Note: the PDK is modified. The flow below ran on ASAP7 with modified .lib files, in which the cells' delays, pin capacitances and power were randomly rescaled. The results are therefore not those of the original ASAP7. The other PDK files (.lef, .gds, wire RC) are unchanged.

--- config.mk ---
export PLATFORM = asap7
export DESIGN_NAME = watch_disp_scan
export DESIGN_NICKNAME = d
export VERILOG_FILES = /design/src/rtl/watch_disp_scan.sv
export SDC_FILE = /design/constraint.sdc
export NUM_CORES = 1
export LEC_CHECK = 0
export CAP_MARGIN = 20
export CORE_AREA = 0.8 0.8 10.5 10.7
export CORNER = TC
export CTS_CLUSTER_SIZE = 40
export DETAILED_ROUTE_END_ITERATION = 7
export DIE_AREA = 0 0 11.3 11.5
export DONT_BUFFER_PORTS = 1
export PLACE_DENSITY = 0.82
export SLEW_MARGIN = 20
export SYNTH_ARGS = -nofsm -noshare
export SYNTH_HDL_FRONTEND = slang
export SYNTH_SLANG_ARGS = --single-unit
export TC_NLDM_LIB_FILES = /design/modified/asap7sc7p5t_AO_RVT_TT_nldm_211120.lib /design/modified/asap7sc7p5t_INVBUF_RVT_TT_nldm_220122.lib /design/modified/asap7sc7p5t_OA_RVT_TT_nldm_211120.lib /design/modified/asap7sc7p5t_SIMPLE_RVT_TT_nldm_211120.lib /design/modified/asap7sc7p5t_SEQ_RVT_TT_nldm_220123.lib
--- constraint.sdc ---
# times in ps, capacitances in fF
create_clock -name clk -period 400 [get_ports clk]
set_clock_uncertainty 5 [all_clocks]
set_input_delay 80 -clock clk [delete_from_list [all_inputs] [get_ports clk]]
set_output_delay 80 -clock clk [all_outputs]
set_load 1 [all_outputs]
--- src/rtl/watch_disp_scan.sv ---
// Six-digit multiplexed 7-segment scanner for the watch time digits, with a
// per-frame snapshot of the digits and a blinking colon.
// Optional: `define LEAD_ZERO_BLANK_EN blanks a zero hours-tens digit.
module watch_disp_scan #(
  parameter int unsigned SCAN_DIV  = 50000,
  parameter int unsigned BLANK_CYC = 4
) (
  input  logic       clk,
  input  logic       rst,
  input  logic [3:0] sec_1,
  input  logic [2:0] sec_10,
  input  logic [3:0] min_1,
  input  logic [2:0] min_10,
  input  logic [3:0] hour_1,
  input  logic [1:0] hour_10,
  output logic [5:0] an,
  output logic [6:0] seg,
  output logic       dp
);

  localparam int unsigned CNT_W  = (SCAN_DIV > 1) ? $clog2(SCAN_DIV) : 1;
  localparam int unsigned IDX_W  = 3;
  localparam int unsigned LAST_I = 5;

  typedef struct packed {
    logic [1:0] hour_10;
    logic [3:0] hour_1;
    logic [2:0] min_10;
    logic [3:0] min_1;
    logic [2:0] sec_10;
    logic [3:0] sec_1;
  } digits_t;

  logic [CNT_W-1:0] div_cnt;
  logic [IDX_W-1:0] idx;
  digits_t          cur_c;
  digits_t          samp;
  digits_t          shadow;
  logic             pend;

  logic             tick_c;
  logic             frame_c;
  logic             stable_c;
  logic             blank_c;
  logic [3:0]       digit_c;
  logic [5:0]       an_c;
  logic [6:0]       seg_c;
  logic             dp_c;

  assign cur_c    = {hour_10, hour_1, min_10, min_1, sec_10, sec_1};
  assign tick_c   = (div_cnt == CNT_W'(SCAN_DIV - 1));
  assign frame_c  = tick_c && (idx == IDX_W'(LAST_I));
  assign stable_c = (samp == cur_c);
  assign blank_c  = (BLANK_CYC != 0) && (div_cnt < CNT_W'(BLANK_CYC));

  // Slot prescaler and digit index
  always_ff @(posedge clk or negedge rst) begin
    if (!rst) begin
      div_cnt <= '0;
      idx     <= '0;
    end else if (tick_c) begin
      div_cnt <= '0;
      idx     <= (idx == IDX_W'(LAST_I)) ? '0 : idx + IDX_W'(1);
    end else begin
      div_cnt <= div_cnt + CNT_W'(1);
    end
  end

  // Inputs are ripple-clocked: only load the shadow when two samples agree
  always_ff @(posedge clk or negedge rst) begin
    if (!rst) begin
      samp   <= '0;
      shadow <= '0;
      pend   <= 1'b0;
    end else begin
      samp <= cur_c;
      if (pend) begin
        if (stable_c) begin
          shadow <= cur_c;
          pend   <= 1'b0;
        end
      end else if (frame_c) begin
        if (stable_c) shadow <= cur_c;
        else          pend   <= 1'b1;
      end
    end
  end

  // Digit select, decode, colon and anode drive
  always_comb begin
    digit_c = 4'hF;
    seg_c   = 7'h7F;
    dp_c    = 1'b1;
    an_c    = 6'h3F;
    case (idx)
      3'd0:    digit_c = shadow.sec_1;
      3'd1:    digit_c = 4'(shadow.sec_10);
      3'd2:    digit_c = shadow.min_1;
      3'd3:    digit_c = 4'(shadow.min_10);
      3'd4:    digit_c = shadow.hour_1;
      3'd5:    digit_c = 4'(shadow.hour_10);
      default: digit_c = 4'hF;
    endcase
    case (digit_c)
      4'd0:    seg_c = 7'h40;
      4'd1:    seg_c = 7'h79;
      4'd2:    seg_c = 7'h24;
      4'd3:    seg_c = 7'h30;
      4'd4:    seg_c = 7'h19;
      4'd5:    seg_c = 7'h12;
      4'd6:    seg_c = 7'h02;
      4'd7:    seg_c = 7'h78;
      4'd8:    seg_c = 7'h00;
      4'd9:    seg_c = 7'h10;
      default: seg_c = 7'h7F;
    endcase
    if (((idx == 3'd2) || (idx == 3'd4)) && !shadow.sec_1[0]) dp_c = 1'b0;
`ifdef LEAD_ZERO_BLANK_EN
    if ((idx == IDX_W'(LAST_I)) && (shadow.hour_10 == 2'd0)) begin
      seg_c = 7'h7F;
      dp_c  = 1'b1;
    end
`endif
    if (!blank_c) an_c = ~(6'b1 << idx);
  end

  always_ff @(posedge clk or negedge rst) begin
    if (!rst) begin
      an  <= 6'h3F;
      seg <= 7'h7F;
      dp  <= 1'b1;
    end else begin
      an  <= an_c;
      seg <= seg_c;
      dp  <= dp_c;
    end
  end

endmodule

--- asap7_excerpts/config.mk ---
# Excerpt of asap7/config.mk
# The design's config.mk overrides what is set with ?=.
export DONT_USE_CELLS          = *x1p*_ASAP7* *xp*_ASAP7*
export DONT_USE_CELLS          += SDF* ICG*
export IO_PLACER_H             ?= M4
export IO_PLACER_V             ?= M5
export PLACE_DENSITY ?= 0.60
export MIN_ROUTING_LAYER       ?= M2
export MIN_CLK_ROUTING_LAYER   ?= M4
export MAX_ROUTING_LAYER       ?= M7
--- asap7_excerpts/tech.lef ---
# Excerpt of asap7/lef/asap7_tech_1x_201209.lef
LAYER M2
  TYPE ROUTING ;
  DIRECTION HORIZONTAL ;
  WIDTH 0.018 ;
  PITCH 0.045 0.036 ;
END M2
LAYER M3
  TYPE ROUTING ;
  DIRECTION VERTICAL ;
  PITCH 0.036 ;
  WIDTH 0.018 ;
END M3
LAYER M4
  TYPE ROUTING ;
  DIRECTION HORIZONTAL ;
  PITCH 0.048 ;
  WIDTH 0.024 ;
END M4
LAYER M5
  TYPE ROUTING ;
  DIRECTION VERTICAL ;
  PITCH 0.048 ;
  WIDTH 0.024 ;
END M5
LAYER M6
  TYPE ROUTING ;
  DIRECTION HORIZONTAL ;
  PITCH 0.064 ;
  WIDTH 0.032 ;
END M6
LAYER M7
  TYPE ROUTING ;
  DIRECTION VERTICAL ;
  PITCH 0.064 ;
  WIDTH 0.032 ;
  TYPE ROUTING ;
  DIRECTION VERTICAL ;
END M7
# Excerpt of asap7/lef/asap7sc7p5t_28_R_1x_220121a.lef
SITE asap7sc7p5t
  CLASS CORE ;
  SIZE 0.054 BY 0.270 ;
END asap7sc7p5t
--- asap7_excerpts/setRC.tcl ---
# Excerpt of asap7/setRC.tcl
# Resistance in kohm and capacitance in fF, per um of wire. Final timing uses extracted values instead.
set_layer_rc -layer M2 -resistance 4.62311E-02 -capacitance 1.84542E-01
set_layer_rc -layer M3 -resistance 3.63251E-02 -capacitance 1.53955E-01
set_layer_rc -layer M4 -resistance 2.03083E-02 -capacitance 1.89434E-01
set_layer_rc -layer M5 -resistance 1.93005E-02 -capacitance 1.71593E-01
set_layer_rc -layer M6 -resistance 1.18619E-02 -capacitance 1.76146E-01
set_layer_rc -layer M7 -resistance 1.25311E-02 -capacitance 1.47030E-01
set_wire_rc -signal -resistance 3.23151E-02 -capacitance 1.73323E-01
set_wire_rc -clock -resistance 5.13971E-02 -capacitance 1.44549E-01
--- asap7_excerpts/modified/cells.lib ---
/* Modified .lib (not the original ASAP7 values) */
/* Excerpt of the modified library that the flow read. Cells: for some kinds of gate, the type with
   the most total area after synthesis (run 1). Some cells of the worst setup path after synthesis
   (run 1) are included. Delay tables are given for some arcs of that path, cut to the rows and
   columns near its slews and loads. Of an arc's conditions, only those that set its delay on the
   path are kept. Further tables are examples, with their first few index points only. Units and
   nominal conditions, the same in each file, are given once. Everything else is left out. */
/* /design/modified/asap7sc7p5t_AO_RVT_TT_nldm_211120.lib (modified) */
library (asap7sc7p5t_AO_RVT_TT_nldm_211120) {
  delay_model : table_lookup;
  capacitive_load_unit (1,ff);
  leakage_power_unit : "1pW";
  time_unit : "1ps";
  voltage_unit : "1V";
  nom_voltage : 0.7;
  lu_table_template (delay_template_7x7_x1) {
    variable_1 : input_net_transition;
    variable_2 : total_output_net_capacitance;
  }
  cell (AO22x1_ASAP7_75t_R) {
    area : 0.13122;
    leakage_power () {
      value : 78.966;
    }
    pin (Y) {
      direction : output;
      function : "(A1 * A2) + (B1 * B2)";
      timing () {
        related_pin : "A1";
        timing_sense : positive_unate;
        timing_type : combinational;
        cell_rise (delay_template_7x7_x1) {
          index_1 ("5, 10");
          index_2 ("0.72, 1.44, 2.88");
          values ( \
            "17.4377, 20.4155, 25.6162", \
            "18.4201, 21.3957, 26.5964" \
          );
        }
      }
    }
    pin (A1) {
      direction : input;
      capacitance : 0.477806;
    }
    pin (A2) {
      direction : input;
      capacitance : 0.522977;
    }
    pin (B1) {
      direction : input;
      capacitance : 0.508073;
    }
    pin (B2) {
      direction : input;
      capacitance : 0.542006;
    }
  }
}
/* /design/modified/asap7sc7p5t_INVBUF_RVT_TT_nldm_220122.lib (modified) */
library (asap7sc7p5t_INVBUF_RVT_TT_nldm_211120) {
  lu_table_template (delay_template_7x7_x1) {
    variable_1 : input_net_transition;
    variable_2 : total_output_net_capacitance;
  }
  cell (BUFx12f_ASAP7_75t_R) {
    area : 0.26244;
    leakage_power () {
      value : 712.134;
    }
    pin (Y) {
      direction : output;
      function : "A";
      timing () {
        related_pin : "A";
        timing_sense : positive_unate;
        timing_type : combinational;
        cell_rise (delay_template_7x7_x1) {
          index_1 ("5, 10");
          index_2 ("5.76, 11.52");
          values ( \
            "12.4527, 14.5757", \
            "13.908, 16.0285" \
          );
        }
      }
    }
    pin (A) {
      direction : input;
      capacitance : 2.62403;
    }
  }
  cell (INVx1_ASAP7_75t_R) {
    area : 0.04374;
    leakage_power () {
      value : 38.3691;
    }
    pin (Y) {
      direction : output;
      function : "!A";
      timing () {
        related_pin : "A";
        timing_sense : negative_unate;
        timing_type : combinational;
        cell_rise (delay_template_7x7_x1) {
          index_1 ("5, 10, 20");
          index_2 ("0.72, 1.44, 2.88");
          values ( \
            "6.63086, 9.4476, 14.9525", \
            "8.35139, 11.1513, 16.6204", \
            "11.1295, 14.6579, 20.318" \
          );
        }
      }
    }
    pin (A) {
      direction : input;
      capacitance : 0.650924;
    }
  }
}
/* /design/modified/asap7sc7p5t_OA_RVT_TT_nldm_211120.lib (modified) */
library (asap7sc7p5t_OA_RVT_TT_nldm_211120) {
  lu_table_template (delay_template_7x7_x1) {
    variable_1 : input_net_transition;
    variable_2 : total_output_net_capacitance;
  }
  power_lut_template (power_template_7x7_x1) {
    variable_1 : input_transition_time;
    variable_2 : total_output_net_capacitance;
  }
  cell (OA21x2_ASAP7_75t_R) {
    area : 0.10206;
    leakage_power () {
      value : 131.588;
    }
    pin (Y) {
      direction : output;
      function : "(A1 * B) + (A2 * B)";
      timing () {
        related_pin : "A1";
        timing_sense : positive_unate;
        timing_type : combinational;
        cell_rise (delay_template_7x7_x1) {
          index_1 ("5, 10");
          index_2 ("1.44, 2.88, 5.76");
          values ( \
            "24.1901, 28.4196, 35.7605", \
            "25.9343, 30.1609, 37.4928" \
          );
        }
      }
      internal_power () {
        related_pin : "B";
        when : "(!A1 * A2)";
        rise_power (power_template_7x7_x1) {
          index_1 ("5, 10, 20");
          index_2 ("1.44, 2.88, 5.76");
          values ( \
            "0.113277, 0.118751, 0.124305", \
            "0.110862, 0.116171, 0.121867", \
            "0.108133, 0.110591, 0.116777" \
          );
        }
      }
    }
    pin (A1) {
      direction : input;
      capacitance : 0.687808;
    }
    pin (A2) {
      direction : input;
      capacitance : 0.725265;
    }
    pin (B) {
      direction : input;
      capacitance : 0.710091;
    }
  }
}
/* /design/modified/asap7sc7p5t_SIMPLE_RVT_TT_nldm_211120.lib (modified) */
library (asap7sc7p5t_SIMPLE_RVT_TT_nldm_211120) {
  lu_table_template (delay_template_7x7_x1) {
    variable_1 : input_net_transition;
    variable_2 : total_output_net_capacitance;
  }
  power_lut_template (power_template_7x7_x1) {
    variable_1 : input_transition_time;
    variable_2 : total_output_net_capacitance;
  }
  cell (AND2x2_ASAP7_75t_R) {
    area : 0.08748;
    leakage_power () {
      value : 149.786;
    }
    pin (Y) {
      direction : output;
      function : "(A * B)";
      timing () {
        related_pin : "B";
        timing_sense : positive_unate;
        timing_type : combinational;
        cell_rise (delay_template_7x7_x1) {
          index_1 ("5, 10, 20");
          index_2 ("1.44, 2.88, 5.76");
          values ( \
            "16.0915, 19.0898, 24.3129", \
            "17.4649, 20.4573, 25.6619", \
            "19.9948, 22.9652, 28.1851" \
          );
        }
      }
    }
    pin (A) {
      direction : input;
      capacitance : 0.618657;
    }
    pin (B) {
      direction : input;
      capacitance : 0.673692;
    }
  }
  cell (NAND2x1_ASAP7_75t_R) {
    area : 0.08748;
    leakage_power () {
      value : 121.343;
    }
    pin (Y) {
      direction : output;
      function : "(!A) + (!B)";
      timing () {
        related_pin : "A";
        timing_sense : negative_unate;
        timing_type : combinational;
        cell_rise (delay_template_7x7_x1) {
          index_1 ("5, 10");
          index_2 ("0.72, 1.44");
          values ( \
            "10.6884, 13.7415", \
            "12.4553, 15.6086" \
          );
        }
      }
    }
    pin (A) {
      direction : input;
      capacitance : 1.43577;
    }
    pin (B) {
      direction : input;
      capacitance : 1.43598;
    }
  }
  cell (NOR2x1_ASAP7_75t_R) {
    area : 0.08748;
    leakage_power () {
      value : 101.758;
    }
    pin (Y) {
      direction : output;
      function : "(!A * !B)";
      timing () {
        related_pin : "A";
        timing_sense : negative_unate;
        timing_type : combinational;
        cell_rise (delay_template_7x7_x1) {
          index_1 ("5, 10");
          index_2 ("0.72, 1.44");
          values ( \
            "8.64141, 11.2537", \
            "10.0414, 12.6743" \
          );
        }
      }
    }
    pin (A) {
      direction : input;
      capacitance : 1.17159;
    }
    pin (B) {
      direction : input;
      capacitance : 1.1901;
    }
  }
  cell (OR3x1_ASAP7_75t_R) {
    area : 0.08748;
    leakage_power () {
      value : 101.75;
    }
    pin (Y) {
      direction : output;
      function : "(A) + (B) + (C)";
    }
    pin (A) {
      direction : input;
      capacitance : 0.615169;
    }
    pin (B) {
      direction : input;
      capacitance : 0.575184;
    }
    pin (C) {
      direction : input;
      capacitance : 0.575482;
    }
  }
  cell (OR4x1_ASAP7_75t_R) {
    area : 0.10206;
    pin (Y) {
      direction : output;
      function : "(A) + (B) + (C) + (D)";
      timing () {
        related_pin : "D";
        timing_sense : positive_unate;
        timing_type : combinational;
        cell_fall (delay_template_7x7_x1) {
          index_1 ("10, 20, 40");
          index_2 ("2.88, 5.76, 11.52");
          values ( \
            "38.1892, 46.9205, 62.4882", \
            "39.678, 48.4038, 63.9742", \
            "42.3378, 51.0609, 66.6274" \
          );
        }
      }
    }
    pin (A) {
      direction : input;
      capacitance : 0.620022;
    }
    pin (B) {
      direction : input;
      capacitance : 0.573929;
    }
    pin (C) {
      direction : input;
      capacitance : 0.569688;
    }
    pin (D) {
      direction : input;
      capacitance : 0.589921;
    }
  }
  cell (OR5x1_ASAP7_75t_R) {
    area : 0.11664;
    pin (Y) {
      direction : output;
      function : "(A) + (B) + (C) + (D) + (E)";
      timing () {
        related_pin : "E";
        timing_sense : positive_unate;
        timing_type : combinational;
        cell_fall (delay_template_7x7_x1) {
          index_1 ("20, 40, 80, 160");
          index_2 ("2.88, 5.76");
          values ( \
            "47.5744, 56.9433", \
            "50.1293, 59.497", \
            "54.1051, 63.559", \
            "59.364, 69.037" \
          );
        }
      }
    }
    pin (A) {
      direction : input;
      capacitance : 0.537327;
    }
    pin (B) {
      direction : input;
      capacitance : 0.488454;
    }
    pin (C) {
      direction : input;
      capacitance : 0.486726;
    }
    pin (D) {
      direction : input;
      capacitance : 0.487381;
    }
    pin (E) {
      direction : input;
      capacitance : 0.526182;
    }
  }
  cell (TIEHIx1_ASAP7_75t_R) {
    area : 0.04374;
    leakage_power () {
      value : 0.534868;
    }
    pin (H) {
      direction : output;
      function : "1";
    }
  }
  cell (XNOR2x2_ASAP7_75t_R) {
    area : 0.16038;
    leakage_power () {
      value : 302.767;
    }
    pin (Y) {
      direction : output;
      function : "(A * B) + (!A * !B)";
      internal_power () {
        related_pin : "B";
        when : "!A";
        rise_power (power_template_7x7_x1) {
          index_1 ("5, 10, 20");
          index_2 ("1.44, 2.88, 5.76");
          values ( \
            "0.274227, 0.278616, 0.282929", \
            "0.27201, 0.276217, 0.280372", \
            "0.268745, 0.272952, 0.277344" \
          );
        }
      }
    }
    pin (A) {
      direction : input;
      capacitance : 1.35199;
    }
    pin (B) {
      direction : input;
      capacitance : 1.30708;
    }
  }
  cell (XOR2x2_ASAP7_75t_R) {
    area : 0.16038;
    pin (Y) {
      direction : output;
      function : "(A * !B) + (!A * B)";
      timing () {
        related_pin : "B";
        timing_sense : negative_unate;
        timing_type : combinational;
        when : "A";
        cell_rise (delay_template_7x7_x1) {
          index_1 ("10, 20");
          index_2 ("1.44, 2.88");
          values ( \
            "31.8757, 35.4009", \
            "35.0976, 38.6224" \
          );
        }
      }
    }
    pin (A) {
      direction : input;
      capacitance : 1.27996;
    }
    pin (B) {
      direction : input;
      capacitance : 1.35112;
    }
  }
}
/* /design/modified/asap7sc7p5t_SEQ_RVT_TT_nldm_220123.lib (modified) */
library (asap7sc7p5t_SEQ_RVT_TT_nldm_220123) {
  lu_table_template (delay_template_7x7) {
    variable_1 : input_net_transition;
    variable_2 : total_output_net_capacitance;
  }
  power_lut_template (passive_power_template_7x1) {
    variable_1 : input_transition_time;
  }
  cell (DFFASRHQNx1_ASAP7_75t_R) {
    area : 0.37908;
    leakage_power () {
      value : 190.446;
    }
    pin (QN) {
      direction : output;
      function : "IQN";
      timing () {
        related_pin : "CLK";
        timing_sense : non_unate;
        timing_type : rising_edge;
        cell_fall (delay_template_7x7) {
          index_1 ("5, 10");
          index_2 ("2.88, 5.76");
          values ( \
            "87.3809, 104.839", \
            "89.629, 107.087" \
          );
        }
      }
    }
    pin (CLK) {
      direction : input;
      capacitance : 0.703606;
      internal_power () {
        when : "(!D * !RESETN * !SETN * !QN)";
        rise_power (passive_power_template_7x1) {
          index_1 ("5, 10, 20");
          values ( \
            "0.138847, 0.137336, 0.134799" \
          );
        }
      }
    }
    pin (D) {
      direction : input;
      capacitance : 0.853752;
    }
    pin (RESETN) {
      direction : input;
      capacitance : 1.12448;
    }
    pin (SETN) {
      direction : input;
      capacitance : 1.64076;
    }
    ff (IQN,IQNN) {
      clear : "!SETN";
      clocked_on : "CLK";
      next_state : "!D";
      preset : "!RESETN";
    }
  }
}
Results with the modified .lib:
### Word level (Yosys, flattened, before mapping)

Memory sizes are Yosys's and may differ from the RTL's. A register that Yosys moved wholly into a read port is not among the register bits.
Index checks and enable logic that the tools add are counted.

| word-level totals | value |
|---|---|
| register bits after elaboration | 67 |
| memory bits (read-only) | 112 |
| input port bits | 22 |
| output and inout port bits | 14 |
| logic and storage cells | 48 |
| memories | 1 |

| operators by class | value |
|---|---|
| $add $sub $neg | 2 |
| order comparisons | 1 |
| equality and inequality tests | 7 |
| shift-type cells | 1 |
| muxes and demuxes | 11 |
| bitwise logic cells | 1 |
| reduce and logical (&&, ||, !) cells | 7 |

Memories:

| memory | depth | width | read ports | clocked after memory_dff | wr ports | RTL line | RTL |
|---|---|---|---|---|---|---|---|
| (no name shown) | 16 | 7 | 1 | 1 | 0 | 104 | `case (digit_c)` |

Operators by type and width:

| operator | number |
|---|---|
| $mux W20 | 3 |
| $pmux W4 S6 | 1 |
| $eq A20 B20 Y1 | 1 |
| $add A16 B1 Y16 const B | 1 |
| $eq A16 B16 Y1 const B | 1 |
| $lt A16 B3 Y1 const B | 1 |
| $mux W16 | 1 |
| $eq A3 B2 Y1 const B | 2 |
| $eq A3 B3 Y1 const B | 2 |
| $mux W6 | 1 |
| $not A6 Y6 | 1 |
| $shl A1 B3 Y6 const A | 1 |
| $mux W1 | 4 |
| $add A3 B1 Y3 const B | 1 |
| $eq A3 B1 Y1 const B | 1 |
| $logic_not A3 Y1 | 1 |
| $mux W3 | 1 |
| $logic_and A1 B1 Y1 | 2 |
| $logic_not A1 Y1 | 2 |
| $reduce_bool A2 Y1 | 1 |
| $logic_or A1 B1 Y1 | 1 |

### Logic depth before layout (Yosys ltp)

Gate-level depths: netlist (run 1).

| logic depth | value |
|---|---|
| depth after elaboration | 4 |
| gate-level depth with buffers | 9 |
| mapped depth without buffers | 6 |

### Worst setup path after synthesis (run 1)

No wires, ideal clock.

| timing path | value |
|---|---|
| path type | register to register |
| start | reg div_cnt[0] |
| end | reg div_cnt[15] |
| setup time | 24.3 ps |
| arrival time | 330.5 ps |
| data required time | 370.7 ps |
| slack | 40.2 ps |
| stages on the path, launching flop included | 7 |
| buffers on the path | 0 |
| clock period less this slack | 359.8 ps |
| path through | DFFASRHQNx1 > OR5x1 > OR5x1 > OR4x1 > OR3x1 > XOR2x2 > AND2x2 |

| between the ends | value |
|---|---|
| cells in the longest elaborated chain, start to end | 2 |
| elaborated cells on any way between the ends | 3 |
| those cells by class | 1 x add/sub; 1 x eq/ne; 1 x mux |

RTL lines:

| item | RTL line | RTL |
|---|---|---|
| start, declared | 34 | `logic [CNT_W-1:0] div_cnt;` |
| start signal, assigned | 65 | `div_cnt <= div_cnt + CNT_W'(1);` |
| $add A16 B1 Y16 / $eq A16 B16 Y1 (equally long branches) | 65, 51 |  |
| $mux W16 (*) | 61 | `end else if (tick_c) begin` |

Every way passes the cells marked *; elsewhere a longest branch is shown, timed or not.
A chain may end at the register's enable or synchronous reset.

### Worst setup path after layout (run 1)

| timing path | value |
|---|---|
| start | reg div_cnt[1] |
| end | reg shadow[0] in the netlist's numbering |

| between the ends | value |
|---|---|
| cells in the longest elaborated chain, start to end | 3 |

RTL lines:

| item | RTL line | RTL |
|---|---|---|
| $eq A16 B16 Y1 | 51 | `assign tick_c = (div_cnt == CNT_W'(SCAN_DIV - 1));` |
| $logic_and A1 B1 Y1 | 52 | `assign frame_c = tick_c && (idx == IDX_W'(LAST_I));` |
| $reduce_bool A2 Y1 (no line) | - |  |
| end signal, assigned | 79 | `shadow <= cur_c;` |
| end signal, assigned | 83 | `if (stable_c) shadow <= cur_c;` |
| end, declared | 38 | `digits_t shadow;` |

No other way between the ends.

### The excerpt's cells in the synthesized netlist (run 1)

Cells by type:

| cell type | number | area (um2) |
|---|---|---|
| DFFASRHQNx1 | 74 | 28.052 |
| XNOR2x2 | 21 | 3.368 |
| OA21x2 | 25 | 2.552 |
| NAND2x1 | 24 | 2.100 |
| XOR2x2 | 10 | 1.604 |
| OR3x1 | 13 | 1.137 |
| INVx1 | 21 | 0.919 |
| AND2x2 | 9 | 0.787 |
| NOR2x1 | 9 | 0.787 |
| OR4x1 | 7 | 0.714 |
| OR5x1 | 5 | 0.583 |
| BUFx12f | 2 | 0.525 |
| AO22x1 | 3 | 0.394 |
| TIEHIx1 | 1 | 0.044 |
| other types (19) | 61 | 6.736 |
| all cells | 285 | 50.301 |

### Slew, load and delay along the worst setup path after synthesis (run 1)

No wires, ideal clock.

| start of the path | value |
|---|---|
| path type | register to register |
| clock arrival at the launching flip-flop | 0.0 ps |

Arcs:

| cell type | timing arc | edge in and out | input transition (ps) | fanout | load (fF) | arc delay (ps) |
|---|---|---|---|---|---|---|
| DFFASRHQNx1 | CLK->QN | rise->fall | 0.0 | 6 | 5.06 | 98.4 |
| OR5x1 | E->Y | fall->fall | 67.6 | 5 | 4.34 | 57.7 |
| OR5x1 | D->Y | fall->fall | 32.8 | 5 | 4.44 | 54.0 |
| OR4x1 | D->Y | fall->fall | 33.4 | 3 | 3.10 | 42.1 |
| OR3x1 | C->Y | fall->fall | 24.4 | 2 | 2.03 | 30.0 |
| XOR2x2 | B->Y | fall->rise | 17.1 | 1 | 0.67 | 32.3 |
| AND2x2 | B->Y | rise->rise | 9.3 | 1 | 0.85 | 16.1 |

| at the end point | value |
|---|---|
| arrival time | 330.5 ps |
| data required time | 370.7 ps |
| slack | 40.2 ps |

Results with the modified .lib:
==> out/summary.md, run 1 <==
## Clock network
* **maximum count of clock buffers along a single path** 2
* **Worst-path clk slew** 39 ps
* **total number of clock tree sinks** 74
* **cell at the root of the clock tree** BUFx2_ASAP7_75t_R
* **Clock Latency Late Sink** 57 ps
* **number of post-CTS setup repair buffers** 0
* **TritonCTS clock tree** done
* **Inserted Clock Buffers** 9
* **total number of H-tree levels** 3

## Setup path
* **startpoint type of the worst setup path** flip-flop
* **delay of the slowest critical-path stage** 113 ps
* **Slowest cell on crit path** DFFASRHQNx1_ASAP7_75t_R
* **Worst setup EP type** flip-flop
* **largest delay contributor family on the critical path** simple AND/OR/NAND/NOR gates
* **worst r2r path cells** 7
* **critical path class** reg -> reg
* **Worst path most repeated cell** OR4x1_ASAP7_75t_R
* **number of buffer and inverter stages on the critical path** 1
* **sequence of cells on the critical path** OR4x1 -> OR5x1 -> OA31x2 -> OR4x1 -> BUFx3 -> NAND2x1 -> OA21x2
* **terminus of the critical flop-to-flop path** shadow[0]
* **maximum fanout encountered on the critical timing path** 22
* **source of the worst register-to-register timing path** div_cnt[1]
* **worst reg2reg setup slack** 16 ps
* **arrival time worst endpoint** 414 ps
* **endpoint required time on the critical path** 430 ps

## Place
* **Post-Place Cell Area** 55.0 µm²
* **number of buffer cells added on primary ports** 0
* **placer's final routability congestion estimate** 0.550
* **HPWL reported at the end of detailed placement** 540 µm
* **worst setup slack after placement** 26.0 ps

## GRT
* **number of global-route vias before repair** 2697
* **largest net degree at the start of global routing** 75
* **global-route congestion overflow total** 0
* **Total Routing Usage GR** 0.0737
* **first-pass GRT wire length** 1240 µm

## Job
* **maxcap violations** 0

## Pwr
* **maximum VDD drop** 0.00153 V
* **LEAKAGE** 0.0394 µW
* **power density over the cells** 4090 nW/µm²

## Die
* **horizontal extent of the die** 11.3 µm
* **overall die area** 130 µm²
* **chip height** 11.5 µm
* **initial cell density of the core** 0.535
* **core outline area** 94.0 µm²
* **Ports** 36
* **Core Rows** 36

## Drt
* **DRC errors left** 0
* **detailed-route wire length** 755 µm
* **Antenna Violating Nets Remaining** 0
* **routed via count** 2950
* **post-detailed-route wirelength per cell** 1.57 µm
* **TritonRoute pass-1 iters** 4
* **via-per-instance ratio** 6.12
* **Iter 0 DRT Violations** 83

## Timing
* **setup slack after layout** 16.4 ps
* **period utilisation layout** 0.959
* **slew at the pin closest to its max-slew limit** 183 ps
* **clock period minus final worst setup slack** 384 ps
* **number of slew-limit violations in the final report** 0
* **Slew Limit Headroom** 0.429
* **Worst Hold Margin** 13.8 ps
* **maximum clock frequency** 2610 MHz
* **number of failing setup endpoints in the final timing report** 0
* **final sum of negative setup slack** 0 ps
* **Final Hold Viols** 0
* **setup repair after global routing missed its margin** false

## Yosys
* **Syn Inst Count** 285
* **share of async-settable or async-resettable flops after synthesis** 1.00
* **largest cells by area after synthesis** DFFASRHQNx1_ASAP7_75t_R 56%, XNOR2x2_ASAP7_75t_R 6.7%, OA21x2_ASAP7_75t_R 5.1%
* **syn avg cell area** 0.176 µm²
* **Synth cell types** 33
* **Post-Synthesis Cell Area** 50.3 µm²
* **fraction of post-synthesis cell area in the top cell type by area** 0.558
* **most used flip-flop cell after synthesis** DFFASRHQNx1_ASAP7_75t_R
* **cell taking the most area after synthesis** DFFASRHQNx1_ASAP7_75t_R
* **#FFs+latches synth** 74
* **Warnings, synthesis** 1
* **post-synthesis sequential area ratio** 0.558

## Layout
* **count of inserted antenna diode cells** 0
* **cell area after layout** 59.3 µm²
* **ratio of cells with drive above 1 in the final layout** 0.356
* **core utilization of the finished layout** 0.631
* **P&R area growth vs syn** 17.9%
* **final net count** 429
* **# fillers** 459

## Worst hold path
* **destination of the worst hold path** shadow[18]
* **instance count along the most critical hold path** 1
* **Hold Startpoint** hour_10[0]
* **class of the worst hold path** in -> reg

## Status
* **run status** finished, final reports clean

==> report_power, final <==
part           internal (µW)  leakage (µW)  switching [µW]
clock                   30.5       0.00112            96.9
sequential              87.6       0.00904            1.74
combinational           8.48        0.0292            17.5
==> cells by family after synthesis <==
family,count (synthesis),share of synthesized area
simple gates,88,0.162
flops,74,0.558
compound gates,56,0.132
buf+inv,35,0.0484
xor+xnor,31,0.0988
other cells,1,0.000870
==> synthesized netlist by cell type (4+ instances only) <==
library cell,count
OR5x1_ASAP7_75t_R,5
OA21x2_ASAP7_75t_R,25
INVx1_ASAP7_75t_R,21
DFFASRHQNx1_ASAP7_75t_R,74
BUFx2_ASAP7_75t_R,4
OR4x1_ASAP7_75t_R,7
OAI21x1_ASAP7_75t_R,10
XOR2x2_ASAP7_75t_R,10
AO21x1_ASAP7_75t_R,4
AND3x1_ASAP7_75t_R,7
OR2x2_ASAP7_75t_R,8
BUFx3_ASAP7_75t_R,6
AND2x2_ASAP7_75t_R,9
XNOR2x2_ASAP7_75t_R,21
OR3x1_ASAP7_75t_R,13
NAND2x1_ASAP7_75t_R,24
NOR2x1_ASAP7_75t_R,9
==> registers in the layout, indices dropped and copies added (netlist names) <==
| name | count |
|---|---|
| dp | 1 |
| an | 6 |
| samp | 20 |
| idx | 3 |
| div_cnt | 16 |
| seg | 7 |
| shadow | 20 |
| pend | 1 |
==> metrics by stage <==
| stage | cells | power (µW) |
|---|---|---|
| final | 482 | 243 |
| after global routing | 482 | 254 |
| after floorplan | 358 | 105 |
| after CTS | 462 | 241 |
| after global placement | 427 | 106 |
| after detailed placement | 427 | 106 |
==> per-layer routing <==
metal | up-vias | track usage | wire (µm)
M2 | 1631 | 0.165 | 252
M5 | 0 | 0.0256 | 23
M3 | 168 | 0.149 | 395
M4 | 28 | 0.0250 | 84
M7 | - | 0 | 0
M1 | 1123 | - | -
M6 | 0 | 0 | 0
==> worst max-delay path by stage <==
stage	start	depth (start not counted)	slack, ps	endpoint
after detailed placement	div_cnt[1]	7	26	shadow[0]
after CTS	div_cnt[1]	7	19	shadow[0]
after global placement	div_cnt[1]	7	34	shadow[8]
after global routing	div_cnt[1]	7	8	shadow[0]
final	div_cnt[1]	7	16	shadow[0]
after floorplan	div_cnt[0]	6	40	div_cnt[15]
==> final cells by class <==
cell class                      instances  area, µm²  area share
Clock buffer                           11      0.948      0.0160
Clock inverter                          3      0.262     0.00442
Inverter                               22      0.977      0.0165
Multi-Input combinational cell        175       19.8       0.333
Sequential cell                        74       28.1       0.473
Tap cell                               72       2.10      0.0354
Tie cell                               74       3.24      0.0546
Timing Repair Buffer                   51       3.97      0.0669
==> repair_timing <==
| action | CTS | global route |
|---|---|---|
| endpoints found under the setup margin | 0 | 0 |
| hold endpoints to repair | 94 | 20 |
| hold buffers | 21 | 20 |
==> placed cells by master, fill, tap and decap left out, types with 4 or more instances in the layout <==
master / n
AND2x2_ASAP7_75t_R: 9
OA21x2_ASAP7_75t_R: 25
XNOR2x2_ASAP7_75t_R: 21
XOR2x2_ASAP7_75t_R: 10
BUFx2_ASAP7_75t_R: 49
OR3x1_ASAP7_75t_R: 13
NAND2x1_ASAP7_75t_R: 24
BUFx3_ASAP7_75t_R: 11
DFFASRHQNx1_ASAP7_75t_R: 74
NOR2x1_ASAP7_75t_R: 9
TIEHIx1_ASAP7_75t_R: 74
OAI21x1_ASAP7_75t_R: 10
OR2x2_ASAP7_75t_R: 8
INVx1_ASAP7_75t_R: 21
AO21x1_ASAP7_75t_R: 4
AND3x1_ASAP7_75t_R: 7
OR5x1_ASAP7_75t_R: 5
OR4x1_ASAP7_75t_R: 7
(Power assumes the default switching activity.)
==> inputs of run 2 (changes only) <==
RECOVER_POWER = 50   (was not set)
Results with the modified .lib:
==> out/summary.md, run 2 (synthesized netlist as in run 1, its figures left out) <==
## Timing
* **period utilisation layout** 0.959
* **number of failing setup endpoints in the final timing report** 0
* **Final Hold Viols** 0
* **slew at the pin closest to its max-slew limit** 405 ps
* **maximum clock frequency** 2610 MHz
* **Slew Limit Headroom** -0.267
* **setup repair after global routing missed its margin** false
* **final sum of negative setup slack** 0 ps
* **number of slew-limit violations in the final report** 75
* **Worst Hold Margin** 14.2 ps
* **clock period minus final worst setup slack** 383 ps

## Drt
* **M4 wire length** 80 µm
* **TritonRoute pass-1 iters** 4
* **post-detailed-route wirelength per cell** 1.57 µm
* **Antenna Violating Nets Remaining** 0
* **routed via count** 2941
* **Iter 0 DRT Violations** 76
* **detailed-route wire length** 759 µm
* **routed length on M2** 260 µm
* **top layer in use** M5
* **detailed-routed wire length on M3** 395 µm
* **DRC errors left** 0
* **via-per-instance ratio** 6.10

## Worst hold path
* **destination of the worst hold path** shadow[6]
* **instance count along the most critical hold path** 1
* **Hold Startpoint** sec_10[2]
* **class of the worst hold path** in -> reg

## GRT
* **largest net degree at the start of global routing** 75
* **Total Routing Usage GR** 0.0737
* **first-pass GRT wire length** 1240 µm
* **number of global-route vias before repair** 2697
* **global-route congestion overflow total** 0

## Clock network
* **hold-fix buffers at CTS** 21
* **TritonCTS clock tree** done
* **Worst-path clk slew** 39 ps
* **Clock Latency Late Sink** 57 ps
* **Inserted Clock Buffers** 9
* **cell at the root of the clock tree** BUFx2_ASAP7_75t_R
* **total number of clock tree sinks** 74
* **maximum count of clock buffers along a single path** 2
* **total number of H-tree levels** 3
* **number of post-CTS setup repair buffers** 0

## Place
* **number of buffer cells added on primary ports** 0
* **instance count after placement with tap cells included** 427
* **placer's final routability congestion estimate** 0.550
* **HPWL reported at the end of detailed placement** 540 µm

## Setup path
* **maximum fanout encountered on the critical timing path** 22
* **worst r2r path cells** 7
* **delay of the slowest critical-path stage** 113 ps
* **endpoint required time on the critical path** 430 ps
* **worst reg2reg setup slack** 17 ps
* **Slowest cell on crit path** DFFASRHQNx1_ASAP7_75t_R
* **Worst path most repeated cell** OR4x1_ASAP7_75t_R
* **largest delay contributor family on the critical path** simple AND/OR/NAND/NOR gates
* **number of buffer and inverter stages on the critical path** 1
* **startpoint type of the worst setup path** flip-flop
* **Worst setup EP type** flip-flop
* **sequence of cells on the critical path** OR4x1 -> OR5x1 -> OA31x2 -> OR4x1 -> BUFx3 -> NAND2x1 -> OA21x2
* **critical path class** reg -> reg
* **terminus of the critical flop-to-flop path** shadow[0]
* **source of the worst register-to-register timing path** div_cnt[1]
* **arrival time worst endpoint** 414 ps

## Layout
* **P&R area growth vs syn** 17.7%
* **count of inserted antenna diode cells** 0
* **final cell count without fillers** 482
* **area taken by multi-input logic gates** 19.8 µm²
* **sequential cell area** 28.1 µm²
* **registers with the highest flip-flop counts** samp x20, shadow x20, div_cnt x16
* **# fillers** 461
* **ratio of cells with drive above 1 in the final layout** 0.356
* **final net count** 429
* **leading cell types in the layout, fill and taps excluded** 74 x DFFASRHQNx1_ASAP7_75t_R, 74 x TIEHIx1_ASAP7_75t_R, 50 x BUFx2_ASAP7_75t_R

## Job
* **maxcap violations** 1

## Die
* **horizontal extent of the die** 11.3 µm
* **initial cell density of the core** 0.535
* **overall die area** 130 µm²
* **chip height** 11.5 µm
* **Ports** 36
* **core outline area** 94.0 µm²
* **Core Rows** 36

## Pwr
* **maximum VDD drop** 0.00152 V
* **LEAKAGE** 0.0393 µW
* **power density over the cells** 4100 nW/µm²

## Status
* **violated checks** max-capacitance violations, max-slew violations
* **run status** finished, violations left

run 2: cell types whose count changed in the layout (fill, tap and decap cells not counted):
| cell | delta |
|---|---|
| BUFx2_ASAP7_75t_R | +1 |
| BUFx8_ASAP7_75t_R | -1 |
run 2: area by class of cell:
cell class | count | area share
flip-flops and latches | 74 | 0.474
multi-input cells | 175 | 0.334
repair buffers | 51 | 0.0653
tie cells | 74 | 0.0547
well taps | 72 | 0.0355
inverters | 22 | 0.0165
clock buffers | 11 | 0.0160
clock inverters | 3 | 0.00443
run 2: layer usage:
layer,vias to the layer above,GRT usage
M5,0,0.0256
M3,161,0.149
M7,-,0
M2,1629,0.165
M4,28,0.0250
M1,1123,-
M6,0,0
run 2: where the power goes:
group	total [µW]	internal [µW]	switching, µW	leakage, µW
clock	127	30.5	96.8	0.00112
combinational	25.8	8.23	17.6	0.0291
sequential	89.6	87.8	1.75	0.00904
total	243	126	116	0.0393
run 2: how the worst max path moves through the flow:
stage	startpoint	end	slack, ps	depth (start not counted)
after floorplan	div_cnt[0]	div_cnt[15]	40	6
after global placement	div_cnt[1]	shadow[8]	34	7
after detailed placement	div_cnt[1]	shadow[0]	26	7
after CTS	div_cnt[1]	shadow[0]	19	7
after global routing	div_cnt[1]	shadow[0]	8	7
final	div_cnt[1]	shadow[0]	17	7
run 2: worst register-to-register path: stages, from the launching register on:
cell,delay (ps)
DFFASRHQNx1_ASAP7_75t_R,113
OR4x1_ASAP7_75t_R,43
OR5x1_ASAP7_75t_R,43
OA31x2_ASAP7_75t_R,33
OR4x1_ASAP7_75t_R,31
BUFx3_ASAP7_75t_R,37
NAND2x1_ASAP7_75t_R,28
OA21x2_ASAP7_75t_R,29
run 2: through the flow:
stage                     total power [µW]  worst slack, ps  utilization  area, µm²
after floorplan                        105             40.2            -       53.5
after global placement                 106             34.0        0.586       55.0
after detailed placement               106             26.0        0.586       55.0
after CTS                              241             18.7        0.616       57.9
after global routing                   254             8.04        0.630       59.2
final                                  243             16.5        0.630       59.2
==> inputs of run 3 (changes only) <==
clock period = 472 ps   (was 400 ps; I/O delays follow)
Results with the modified .lib:
==> out/summary.md, run 3 (synthesized netlist as in run 1, its figures left out) <==
## Timing
* **Worst Hold Margin** 11.9 ps
* **Slew Limit Headroom** -0.267
* **final sum of negative setup slack** 0 ps
* **slew at the pin closest to its max-slew limit** 406 ps
* **clock period minus final worst setup slack** 395 ps
* **period utilisation layout** 0.836
* **maximum clock frequency** 2530 MHz
* **setup repair after global routing missed its margin** false
* **number of slew-limit violations in the final report** 75
* **Final Hold Viols** 0
* **number of failing setup endpoints in the final timing report** 0

## Clock network
* **Clock Latency Late Sink** 60 ps
* **Worst-path clk slew** 43 ps
* **total number of H-tree levels** 3
* **TritonCTS clock tree** done
* **Inserted Clock Buffers** 9
* **hold-fix buffers at CTS** 21
* **maximum count of clock buffers along a single path** 2
* **number of post-CTS setup repair buffers** 0
* **cell at the root of the clock tree** BUFx2_ASAP7_75t_R
* **total number of clock tree sinks** 74

## Setup path
* **endpoint required time on the critical path** 506 ps
* **maximum fanout encountered on the critical timing path** 40
* **startpoint type of the worst setup path** flip-flop
* **arrival time worst endpoint** 428 ps
* **Worst setup EP type** flip-flop
* **critical path class** reg -> reg

## Die
* **core outline area** 94.0 µm²
* **initial cell density of the core** 0.535
* **chip height** 11.5 µm
* **horizontal extent of the die** 11.3 µm
* **Ports** 36
* **Core Rows** 36
* **overall die area** 130 µm²

## Layout
* **registers with the highest flip-flop counts** samp x20, shadow x20, div_cnt x16
* **core utilization of the finished layout** 0.619
* **leading cell types in the layout, fill and taps excluded** 74 x DFFASRHQNx1_ASAP7_75t_R, 74 x TIEHIx1_ASAP7_75t_R, 30 x BUFx2_ASAP7_75t_R
* **final net count** 404
* **P&R area growth vs syn** 15.6%
* **# fillers** 456
* **count of inserted antenna diode cells** 0
* **ratio of cells with drive above 1 in the final layout** 0.318

## Drt
* **detailed-route wire length** 727 µm
* **Antenna Violating Nets Remaining** 0
* **DRC errors left** 0
* **via-per-instance ratio** 6.22
* **Iter 0 DRT Violations** 90
* **routed via count** 2854
* **TritonRoute pass-1 iters** 4
* **post-detailed-route wirelength per cell** 1.58 µm

## Place
* **placer's final routability congestion estimate** 0.582
* **HPWL reported at the end of detailed placement** 522 µm
* **number of buffer cells added on primary ports** 0

## Pwr
* **LEAKAGE** 0.0382 µW
* **maximum VDD drop** 0.00164 V
* **total power** 231 µW
* **power density over the cells** 3970 nW/µm²

## GRT
* **first-pass GRT wire length** 1220 µm
* **global-route congestion overflow total** 0
* **Total Routing Usage GR** 0.0723
* **number of global-route vias before repair** 2698
* **largest net degree at the start of global routing** 75

## Status
* **run status** finished, violations left
* **violated checks** max-capacitance violations, max-slew violations

## Job
* **maxcap violations** 1

## Worst hold path
* **class of the worst hold path** in -> reg

## run 3: cell types whose count changed in the layout (fill, tap and decap cells not counted), sizes merged
| cell | previous run | this run |
|---|---|---|
| CKINVDC | 0 | 1 |
| BUF | 62 | 37 |
| INV | 25 | 26 |
## run 3: cell type report
class / count / area, µm² / area share
inverter: 22 / 0.977 / 0.0168
multi-input combinational: 175 / 19.8 / 0.340
sequential: 74 / 28.1 / 0.482
tap: 72 / 2.10 / 0.0361
clock buffer: 11 / 1.30 / 0.0223
clock inverter: 5 / 0.700 / 0.0120
tie: 74 / 3.24 / 0.0557
timing repair buffer: 26 / 2.03 / 0.0348
## run 3: power by group
group          leakage (µW)  internal (µW)  switching (µW)  total (µW)
Clock               0.00193           42.1            93.4         135
Combinational        0.0272           5.39            14.1        19.5
Sequential          0.00904           74.3            1.49        75.8
Total                0.0382            122             109         231
## run 3: path summary, 6_finish.rpt
| path | from | endpoint | slack (ps) | cells after the start |
|---|---|---|---|---|
| max | div_cnt[0] | shadow[12] | 77 | 7 |
| min | min_1[0] | samp[7] | 12 | 1 |
| max reg2reg | div_cnt[0] | shadow[12] | 77 | 7 |
| min reg2reg | pend | pend | 83 | 2 |
| max in group asynchronous | rst | an[2] | 193 | 1 |
| min in group asynchronous | rst | samp[13] | 92 | 1 |
## run 3: metrics by stage
stage               setup WS, ps  std cells  area [µm²]
CTS                         80.1        459        58.3
detailed placement          93.3        422        54.6
floorplan                    112        358        53.5
global placement            96.6        422        54.6
global route                70.5        459        58.2
finish                      77.3        459        58.2
## run 3: critical path, cell delays in order, from the launching register on
cell and delay (ps):
DFFASRHQNx1_ASAP7_75t_R 119, OR4x1_ASAP7_75t_R 43, OR5x1_ASAP7_75t_R 44, OA31x2_ASAP7_75t_R 34, OR4x1_ASAP7_75t_R 30, BUFx6f_ASAP7_75t_R 31
NAND2x1_ASAP7_75t_R 24, OA21x2_ASAP7_75t_R 29
## run 3: metal layers
layer	vias up	track usage	wire length (µm)	part of all wire
M7	-	0	0	0
M6	0	0	0	0
M5	0	0.0275	27	0.037
M2	1631	0.164	268	0.37
M3	118	0.146	377	0.52
M4	30	0.0196	54	0.074
M1	1075	-	-	-
